$ cat src/rtl/sd_pkg.sv
// Shared types and constants for the SD SPI command path.
// Holds the scheduler state encoding, the frame start bits and the timeout response pattern.
package sd_pkg;

    typedef enum logic [2:0] {
        ST_IDLE,
        ST_CRC,
        ST_ISSUE,
        ST_WAIT,
        ST_GAP
    } sd_state_t;

    localparam logic [1:0]  FRAME_START  = 2'b01;
    localparam logic [39:0] RESP_TIMEOUT = 40'hFF_FFFF_FFFF;
    localparam int          CRC_BITS     = 40;

endpackage

$ cat src/rtl/sd_crc7.sv
// Serial CRC7 (x^7+x^3+1, zero seed), one message bit per cycle, MSB first.
// Latency: crc reflects a bit the cycle after bit_valid; always accepts input.
module sd_crc7 (
    input  logic       clk,
    input  logic       rst_n,
    input  logic       clear,
    input  logic       bit_valid,
    input  logic       bit_in,
    output logic [6:0] crc
);

    logic fb;
    assign fb = crc[6] ^ bit_in;

    always_ff @(posedge clk) begin
        if (!rst_n) begin
            crc <= '0;
        end else if (clear) begin
            crc <= '0;
        end else if (bit_valid) begin
            crc <= {crc[5:0], 1'b0} ^ (fb ? 7'h09 : 7'h00);
        end
    end

endmodule

$ cat src/rtl/sd_spi_cmd_scheduler.sv
// Round-robin arbiter that frames SD commands (CRC7), runs one engine transaction, then idles sd_cs.
// Latency: eng_start 42 cycles after req_ready; req_done 1 cycle after eng_done; no grant until GAP ends.
module sd_spi_cmd_scheduler
    import sd_pkg::*;
#(
    parameter int GAP_CYCLES      = 64,
    parameter int WATCHDOG_CYCLES = 1000000
) (
    input  logic            clk,
    input  logic            rst_n,
    input  logic [1:0]      req_valid,
    output logic [1:0]      req_ready,
    input  logic [1:0][5:0] req_index,
    input  logic [1:0][31:0] req_arg,
    input  logic [1:0][2:0] req_resp_len,
    output logic [1:0]      req_done,
    output logic [39:0]     resp,
    output logic            resp_timeout,
    output logic            eng_start,
    output logic [47:0]     eng_cmd,
    output logic [2:0]      eng_resp_len,
    input  logic            eng_done,
    input  logic [39:0]     eng_resp,
    input  logic            eng_timeout,
    output logic            sd_cs,
    output logic            fast_clk
);

    localparam int GAP_W = $clog2(GAP_CYCLES + 1);
    localparam int WD_W  = $clog2(WATCHDOG_CYCLES + 1);

    sd_state_t         state;
    logic              owner;
    logic              last_grant;
    logic              winner;
    logic [5:0]        cap_index;
    logic [31:0]       cap_arg;
    logic [2:0]        cap_len;
    logic [39:0]       frame_sh;
    logic [5:0]        crc_cnt;
    logic [GAP_W-1:0]  gap_cnt;
    logic [WD_W-1:0]   wd_cnt;
    logic              crc_clear;
    logic              crc_bit_vld;
    logic [6:0]        crc;

    // Contention goes to whoever was not served last; a lone requester always wins.
    always_comb begin
        winner = req_valid[1];
        if (req_valid == 2'b11) begin
            winner = ~last_grant;
        end
    end

    // CRC phase: count 0 clears, counts 1..40 feed bits, count 41 latches the frame.
    assign crc_clear   = (state == ST_CRC) && (crc_cnt == 6'd0);
    assign crc_bit_vld = (state == ST_CRC) && (crc_cnt != 6'd0) && (crc_cnt <= 6'(CRC_BITS));

    sd_crc7 u_crc7 (
        .clk       (clk),
        .rst_n     (rst_n),
        .clear     (crc_clear),
        .bit_valid (crc_bit_vld),
        .bit_in    (frame_sh[39]),
        .crc       (crc)
    );

    always_ff @(posedge clk) begin
        if (!rst_n) begin
            state        <= ST_IDLE;
            owner        <= 1'b0;
            last_grant   <= 1'b1;
            cap_index    <= '0;
            cap_arg      <= '0;
            cap_len      <= '0;
            frame_sh     <= '0;
            crc_cnt      <= '0;
            gap_cnt      <= '0;
            wd_cnt       <= '0;
            req_ready    <= '0;
            req_done     <= '0;
            resp         <= '0;
            resp_timeout <= 1'b0;
            eng_start    <= 1'b0;
            eng_cmd      <= '0;
            eng_resp_len <= '0;
            sd_cs        <= 1'b1;
            fast_clk     <= 1'b0;
        end else begin
            req_ready <= '0;
            req_done  <= '0;
            eng_start <= 1'b0;
            case (state)
                ST_IDLE: begin
                    if (|req_valid) begin
                        req_ready  <= winner ? 2'b10 : 2'b01;
                        owner      <= winner;
                        last_grant <= winner;
                        cap_index  <= req_index[winner];
                        cap_arg    <= req_arg[winner];
                        cap_len    <= req_resp_len[winner];
                        frame_sh   <= {FRAME_START, req_index[winner], req_arg[winner]};
                        crc_cnt    <= '0;
                        state      <= ST_CRC;
                    end
                end
                ST_CRC: begin
                    crc_cnt <= crc_cnt + 6'd1;
                    if (crc_bit_vld) begin
                        frame_sh <= {frame_sh[38:0], 1'b0};
                    end
                    if (crc_cnt == 6'(CRC_BITS + 1)) begin
                        eng_cmd      <= {FRAME_START, cap_index, cap_arg, crc, 1'b1};
                        eng_resp_len <= cap_len;
                        eng_start    <= 1'b1;
                        sd_cs        <= 1'b0;
                        state        <= ST_ISSUE;
                    end
                end
                ST_ISSUE: begin
                    wd_cnt <= '0;
                    state  <= ST_WAIT;
                end
                ST_WAIT: begin
                    if (eng_done) begin
                        resp         <= eng_resp;
                        resp_timeout <= eng_timeout;
                        req_done     <= owner ? 2'b10 : 2'b01;
                        if (cap_index == 6'd41 && !eng_timeout && eng_resp[39:32] == 8'h00) begin
                            fast_clk <= 1'b1;
                        end
                        sd_cs   <= 1'b1;
                        gap_cnt <= '0;
                        state   <= ST_GAP;
                    end else if (wd_cnt == WD_W'(WATCHDOG_CYCLES - 1)) begin
                        resp         <= RESP_TIMEOUT;
                        resp_timeout <= 1'b1;
                        req_done     <= owner ? 2'b10 : 2'b01;
                        sd_cs        <= 1'b1;
                        gap_cnt      <= '0;
                        state        <= ST_GAP;
                    end else begin
                        wd_cnt <= wd_cnt + 1'b1;
                    end
                end
                ST_GAP: begin
                    if (gap_cnt == GAP_W'(GAP_CYCLES - 1)) begin
                        state <= ST_IDLE;
                    end else begin
                        gap_cnt <= gap_cnt + 1'b1;
                    end
                end
                default: state <= ST_IDLE;
            endcase
        end
    end

endmodule

$ cat config.mk
export PLATFORM = ihp-sg13g2
export DESIGN_NAME = sd_spi_cmd_scheduler
export DESIGN_NICKNAME = d
export VERILOG_FILES = /design/src/rtl/sd_pkg.sv /design/src/rtl/sd_crc7.sv /design/src/rtl/sd_spi_cmd_scheduler.sv
export SDC_FILE = /design/constraint.sdc
export NUM_CORES = 1
export LEC_CHECK = 0
export BUFFER_PORTS_ARGS = -buffer_cell sg13g2_buf_2
export CAP_MARGIN = 10
export CORE_AREA = 18 18 215 365
export DETAILED_ROUTE_END_ITERATION = 16
export DIE_AREA = 0 0 233 383
export GPL_TIMING_DRIVEN = 0
export HOLD_SLACK_MARGIN = 0.08
export SYNTH_ARGS = -nofsm -noshare
export SYNTH_HDL_FRONTEND = slang
export SYNTH_SLANG_ARGS = --single-unit
$ cat constraint.sdc
create_clock -name clk -period 2.2 [get_ports clk]
set_input_delay 0.33 -clock clk [delete_from_list [all_inputs] [get_ports clk]]
set_output_delay 0.33 -clock clk [all_outputs]
set_load 0.03 [all_outputs]
==> results of run 1 <==
[cells in the final DEF (no fill, tap or decap), types with 56 or more instances in the layout]
cell type	instances
buf_1	137
tiehi	223
o21ai_1	106
nor3_1	56
mux2_1	83
nand2_1	119
nor2_1	118
buf_2	238
a21oi_1	159
dfrbpq_1	223
[area by class of cell]
| cell class | instances | area, sq um |
|---|---|---|
| Clock buffer | 33 | 1500 |
| Multi-Input combinational cell | 790 | 7740 |
| Sequential cell | 223 | 10900 |
| Fill cell | 4307 | 41700 |
| Clock inverter | 1 | 5.44 |
| Tie cell | 224 | 1630 |
| Inverter | 54 | 294 |
| Buffer | 105 | 1110 |
| Timing Repair Buffer | 301 | 2590 |
[worst min path at each step]
| stage | start | to |
|---|---|---|
| floorplan | owner$_SDFFE_PN0P_ | req_done[0]$_SDFF_PN0_ |
| global placement | wd_cnt[2]$_SDFFE_PN0P_ | wd_cnt[2]$_SDFFE_PN0P_ |
| detailed placement | resp[18]$_SDFFE_PN0P_ | resp[18]$_SDFFE_PN0P_ |
| CTS | eng_resp[17] | resp[17]$_SDFFE_PN0P_ |
| global route | eng_resp[9] | resp[9]$_SDFFE_PN0P_ |
| finish | eng_resp[9] | resp[9]$_SDFFE_PN0P_ |
[per-stage QoR]
step	area, sq um	power [uW]	util (%)
final	25800	9920	38.2
after global routing	25800	10200	38.2
after CTS	25800	9960	38.2
after detailed placement	24300	6570	36.0
after global placement	23700	6510	35.1
after floorplan	21700	6270	-
[flip-flops by register name (all words and copies together), names as in the netlist, 3 cells and up]
signal / count
cap_arg: 32
cap_index: 6
cap_len: 3
crc_cnt: 6
eng_cmd: 46
eng_resp_len: 3
frame_sh: 40
gap_cnt: 7
resp: 40
state: 3
u_crc7.crc: 7
wd_cnt: 20
[worst max-delay path, stage by stage (launching register included)]
cell and delay, ns:
dfrbpq_1 0.19, buf_8 0.07, buf_1 0.14, nor2b_1 0.11, nand2b_2 0.07, buf_4 0.11, buf_2 0.16, buf_4 0.14
buf_1 0.22, buf_1 0.18, buf_1 0.21, o21ai_1 0.12, a21oi_1 0.10
[cells by family after synthesis]
group           after synthesis  synth area share, %
compound gates              272                 12.4
xor+xnor                     13                0.940
buf+inv                     159                 6.98
flops                       223                 54.4
mux                          83                 7.50
other cells                   2               0.0723
simple gates                422                 17.7
[what timing repair did]
action,4_1_cts,5_1_grt
gates resized for setup,0,2
hold buffers,0,0
setup endpoints to repair,0,23
hold endpoints to repair,0,0
[power breakdown]
group	switching [uW]	total (uW)	internal, uW
clock network	1200	3390	2180
logic	442	798	356
registers	50.1	5740	5690
total	1690	9920	8230
[routing by layer]
metal   vias up  routed length [microns]  GRT usage [%]
Metal1     5019                        -              -
Metal2     4323                    26700           17.8
Metal3      148                    20900           10.7
Metal4        2                      795              0
Metal5        -                        2              0
==> summary.md, run 1 <==
| Metric | Value |
|---|---|
| Status | complete, no violations |
| Placed insts | 1696 |
| Final cell count without fillers | 1731 |
| Share of cells above drive strength 1 | 18.1% |
| Pin count of the biggest net entering global routing | 11 |
| Final worst path period need | 1.95 ns |
| First-pass GRT wire length | 71.0 mm |
| Layout Nets | 1860 |
| # Taps | 0 |
| DR pass1 iterations | 4 |
| GRT Total Usage | 6.96% |
| Core box area | 0.0675 sq mm |
| HP Class | primary input to register |
| R2r worst-path depth | 12 |
| Kind of critical path | register to register |
| Top Ports | 227 |
| # setup viols final | 0 |
| Via count | 9492 |
| Final hold violations | 0 |
| Most frequent cells after synthesis | 223 x dfrbpq_1, 159 x a21oi_1, 119 x nand2_1, 118 x nor2_1, 106 x o21ai_1 |
| Crit-path max FO | 8 |
| Chip height | 383 microns |
| Mapped cell area | 0.0201 sq mm |
| Die width | 233 microns |
| Reg2reg end | eng_cmd[39]$_SDFFE_PN0P_ |
| Vias per cell | 5.48 |
| Cells after synthesis | 1174 |
| Syn. warnings | 1 |
| Drt wl/cell | 28.0 microns |
| PortBufs | 224 |
| Crit path capture | eng_cmd[39]$_SDFFE_PN0P_ |
| Clock transition at path regs | 0.02 ns |
| Worst slew pin tran | 0.416 ns |
| Area delta synth->final | 28.4% |
| Gr ovfl total | 0 |
| FMAX | 512 MHz |
| P per Cell Area | 385 mW/mm^2 |
| Max_cap viols | 0 |
| Later-pin clock latency in the skew report | 0.25 ns |
| Total negative slack | 0 ns |
| Max-fanout violation count | 0 |
| Initial DRC count | 486 |
| Main flop type after synthesis | dfrbpq_1 |
| Vias in the first global route | 9600 |
| Placer Congestion | 0.540 |
| Leading area contributor after synthesis | dfrbpq_1 |
| # rows | 91 |
| CP Launch Point | state[2]$_SDFFE_PN0P_ |
| Seq/Total Area, Yosys | 54.4% |
| Arr. time, crit path | 2.07 ns |
| Final WL | 48.4 mm |
| Clk sink count | 223 |
| Netlist cell types | 37 |
| Max_slew headroom | 83.4% |
| FF+latch count, synth | 223 |
| Syn avg cell area | 17.1 sq um |
| Most common cell in the synthesized netlist | dfrbpq_1 |
| Hold_ws | 0.282 ns |
| Post-DRT Antenna Nets | 0 |
| Pins Over Slew Limit | 0 |
| Clk buf depth | 3 |
| Post-CTS Setup Bufs | 0 |
| Period utilization | 88.7% |
| CTS tree | built |
| Final Skew | 0.00499 ns |
| Crit end category | register |
| Worst reg2reg setup slack | 0.25 ns |
| DRC | 0 |
| Number of diodes | 0 |
| Leakage | 2.73 uW |
| RSZ-0062 raised after global routing | false |
| Critical Path RT | 2.32 ns |
| Worst r2r src | state[2]$_SDFFE_PN0P_ |
| Pre-CTS worst setup slack | 0.111 ns |
| Clk root buf | buf_16 |
| Synth top area cells | dfrbpq_1 54%, mux2_1 7.5%, a21oi_1 7.2%, o21ai_1 4.8%, nand2_1 4.3% |
| Worst setup margin | 0.248 ns |
| Starting Density | 29.7% |
| Startpoint Class | register |
| Top cell type's share of synthesized area | 54.4% |
| Max IR drop VDD | 9.53 mV |
| CTS H-tree lvls | 2 |
| CTS Buf Count | 33 |
| Die Area | 0.0892 sq mm |
| Hold Path Depth | 3 |
| DP Wirelength | 39.8 mm |
| Antenna violations before repair | 0 |
(Power assumes the default switching activity.)
==> run 2: changes to the inputs <==
- CORE_AREA: 18 18 215 365 -> 24 24 221 371
- DIE_AREA: 0 0 233 383 -> 0 0 245 395
- TNS_END_PERCENT: default -> 100
==> summary.md, run 2 (synthesis gave the netlist of run 1 again) <==
| Metric | Value |
|---|---|
| Max_slew headroom | 83.0% (was 83.4%) |
| Hold Path End | resp[28]$_SDFFE_PN0P_ (was resp[9]$_SDFFE_PN0P_) |
| Via count | 9530 (was 9492) |
| Max stage delay on crit path | 0.23 ns (was 0.22 ns) |
| Starting Density | 29.7% (about the same) |
| Pin count of the biggest net entering global routing | 11 (unchanged) |
| Hold_ws | 0.285 ns (was 0.282 ns) |
| Chip height | 395 microns (was 383 microns) |
| Antenna violations before repair | 0 (unchanged) |
| Vias per cell | 5.51 (was 5.48) |
| P per Cell Area | 385 mW/mm^2 (about the same) |
| Most frequent CP cell | buf_1 (unchanged) |
| WP buf/inv | 8 (unchanged) |
| Drt wl/cell | 28.7 microns (was 28.0 microns) |
| # Taps | 0 (unchanged) |
| Most common cell after layout, fill and taps aside | buf_2 (unchanged) |
| PortBufs | 224 (unchanged) |
| Reg2reg end | eng_cmd[31]$_SDFFE_PN0P_ (was eng_cmd[39]$_SDFFE_PN0P_) |
| Placer Congestion | 0.565 (was 0.540) |
| Largest register FFs | 46 (unchanged) |
| Pins Over Slew Limit | 0 (unchanged) |
| Biggest regs | eng_cmd x46, frame_sh x40, resp x40 (unchanged) |
| Period utilization | 90.6% (was 88.7%) |
| DP Wirelength | 41.2 mm (was 39.8 mm) |
| Vias in the first global route | 9755 (was 9600) |
| Top delay family on crit path | buffers and inverters (unchanged) |
| Die Area | 0.0968 sq mm (was 0.0892 sq mm) |
| Core box area | 0.0677 sq mm (was 0.0675 sq mm) |
| CTS tree | built (unchanged) |
| Area delta synth->final | 28.4% (about the same) |
| Startpoint Class | register (unchanged) |
| Total negative slack | 0 ns (unchanged) |
| Grt Metal3 use | 10.4% (was 10.7%) |
| Layout Nets | 1860 (unchanged) |
| CTS H-tree lvls | 2 (unchanged) |
| Metal4 Resource Use GR | 0.0624% (was 0%) |
| DRC | 0 (unchanged) |
| Crit end category | register (unchanged) |
| Critical Path RT | 2.31 ns (was 2.32 ns) |
| Clk root buf | buf_16 (unchanged) |
| Leakage | 2.75 uW (was 2.73 uW) |
| Initial DRC count | 408 (was 486) |
| Total Power | 9920 uW (about the same) |
| Crit-path max FO | 8 (unchanged) |
| Final Skew | 0.00523 ns (was 0.00499 ns) |
| Placed inst area | 0.0243 sq mm (unchanged) |
| Number of diodes | 0 (unchanged) |
| CTS Buf Count | 33 (unchanged) |
| DR pass1 iterations | 4 (unchanged) |
| Slowest-stage cell, CP | buf_1 (unchanged) |
| Gr busiest metal | Metal2 (unchanged) |
| Most frequent cells in the layout | 237 x buf_2, 223 x dfrbpq_1, 223 x tiehi, 159 x a21oi_1, 138 x buf_1 (was 238 x buf_2, 223 x dfrbpq_1, 223 x tiehi, 159 x a21oi_1, 137 x buf_1) |
| R2r worst-path depth | 12 (unchanged) |
| Die width | 245 microns (was 233 microns) |
| Hold-fix buffers, CTS | 0 (unchanged) |
| Max IR drop VDD | 9.90 mV (was 9.53 mV) |
| Max-fanout violation count | 0 (unchanged) |
| Final hold violations | 0 (unchanged) |
| FMAX | 502 MHz (was 512 MHz) |
| RSZ-0062 raised after global routing | false (unchanged) |
| Share of cells above drive strength 1 | 18.0% (was 18.1%) |
| Clock transition at path regs | 0.03 ns (was 0.02 ns) |
| Gr ovfl total | 0 (unchanged) |
| Worst slew pin tran | 0.426 ns (was 0.416 ns) |
| Design area | 0.0258 sq mm (about the same) |
| Hold Startpoint | resp[28]$_SDFFE_PN0P_ (was eng_resp[9]) |
| Hold Path Depth | 2 (was 3) |
| Worst reg2reg setup slack | 0.21 ns (was 0.25 ns) |
| Top Ports | 227 (unchanged) |
| Worst r2r src | state[2]$_SDFFE_PN0P_ (unchanged) |
| Fillcell total | 4300 (was 4307) |
| Arr. time, crit path | 2.11 ns (was 2.07 ns) |
| Kind of critical path | register to register (unchanged) |
| Top reg by flops | eng_cmd (unchanged) |
| Post-DRT Antenna Nets | 0 (unchanged) |
| First-pass GRT wire length | 73.7 mm (was 71.0 mm) |
| Final worst path period need | 1.99 ns (was 1.95 ns) |
| Clk buf depth | 3 (unchanged) |
| Status | complete, no violations (unchanged) |
| Later-pin clock latency in the skew report | 0.25 ns (about the same) |
| Crit path cell chain | buf_8 -> buf_1 -> nor2b_1 -> nand2b_2 -> buf_4 -> buf_2 -> buf_4 -> buf_1 -> buf_1 -> buf_1 -> o21ai_1 -> a21oi_1 (unchanged) |
| Metal2 usage | 16.8% (was 17.8%) |
| Final WL | 49.7 mm (was 48.4 mm) |
| Clk sink count | 223 (unchanged) |
| Max_cap viols | 0 (unchanged) |
| # rows | 91 (unchanged) |
| # setup viols final | 0 (unchanged) |
| GRT Total Usage | 6.65% (was 6.96%) |
| HP Class | register to register (was primary input to register) |
[run 2: worst min-delay path, delay by kind of cell, from the launching register on]
kind	cells	cell delay [ns]
AO/OA/AOI/OAI	1	0.05
buffers and inverters	1	0.03
flip-flops	1	0.17
[run 2: how the worst max path moves through the flow]
stage / from / to / slack, ns / depth (start not counted)
finish: state[2]$_SDFFE_PN0P_ / eng_cmd[31]$_SDFFE_PN0P_ / 0.21 / 12
global route: state[2]$_SDFFE_PN0P_ / eng_cmd[31]$_SDFFE_PN0P_ / 0.008 / 12
CTS: state[2]$_SDFFE_PN0P_ / eng_cmd[31]$_SDFFE_PN0P_ / 0.05 / 12
detailed placement: req_valid[1] / frame_sh[4]$_SDFFE_PN0P_ / 0.08 / 10
global placement: req_valid[1] / frame_sh[4]$_SDFFE_PN0P_ / 0.29 / 9
floorplan: req_valid[1] / frame_sh[2]$_SDFFE_PN0P_ / 0.93 / 8
[run 2: metal layers]
metal	up-vias	wire length, microns
Metal3	173	21900
Metal2	4340	26700
Metal5	-	0
Metal1	5017	-
Metal4	0	1140
[run 2: cell type report]
cell class	instances	area (sq um)	area share, %
flip-flops and latches	223	10900	42.4
multi-input cells	790	7740	30.0
repair buffers	301	2590	10.1
tie cells	224	1630	6.30
clock buffers	33	1500	5.80
plain buffers	105	1110	4.30
inverters	54	294	1.14
clock inverters	1	5.44	0.0211
[run 2: timing repair]
action                     in CTS  in global routing
resized for setup               0                  1
setup buffers                   0                  0
setup endpoints to repair       0                 30
[run 2: power breakdown]
group	internal, uW	switching [uW]	total [uW]
registers	5690	49.5	5740
logic	356	440	796
clock network	2180	1200	3390
[run 2: stage by stage]
stage | utilization, % | setup WS, ns | cells
global route | 38.1 | 0.00793 | 1731
finish | 38.1 | 0.207 | 1731
floorplan | - | 0.927 | 1396
detailed placement | 35.9 | 0.0787 | 1696
CTS | 38.1 | 0.0537 | 1730
global placement | 35.0 | 0.293 | 1620
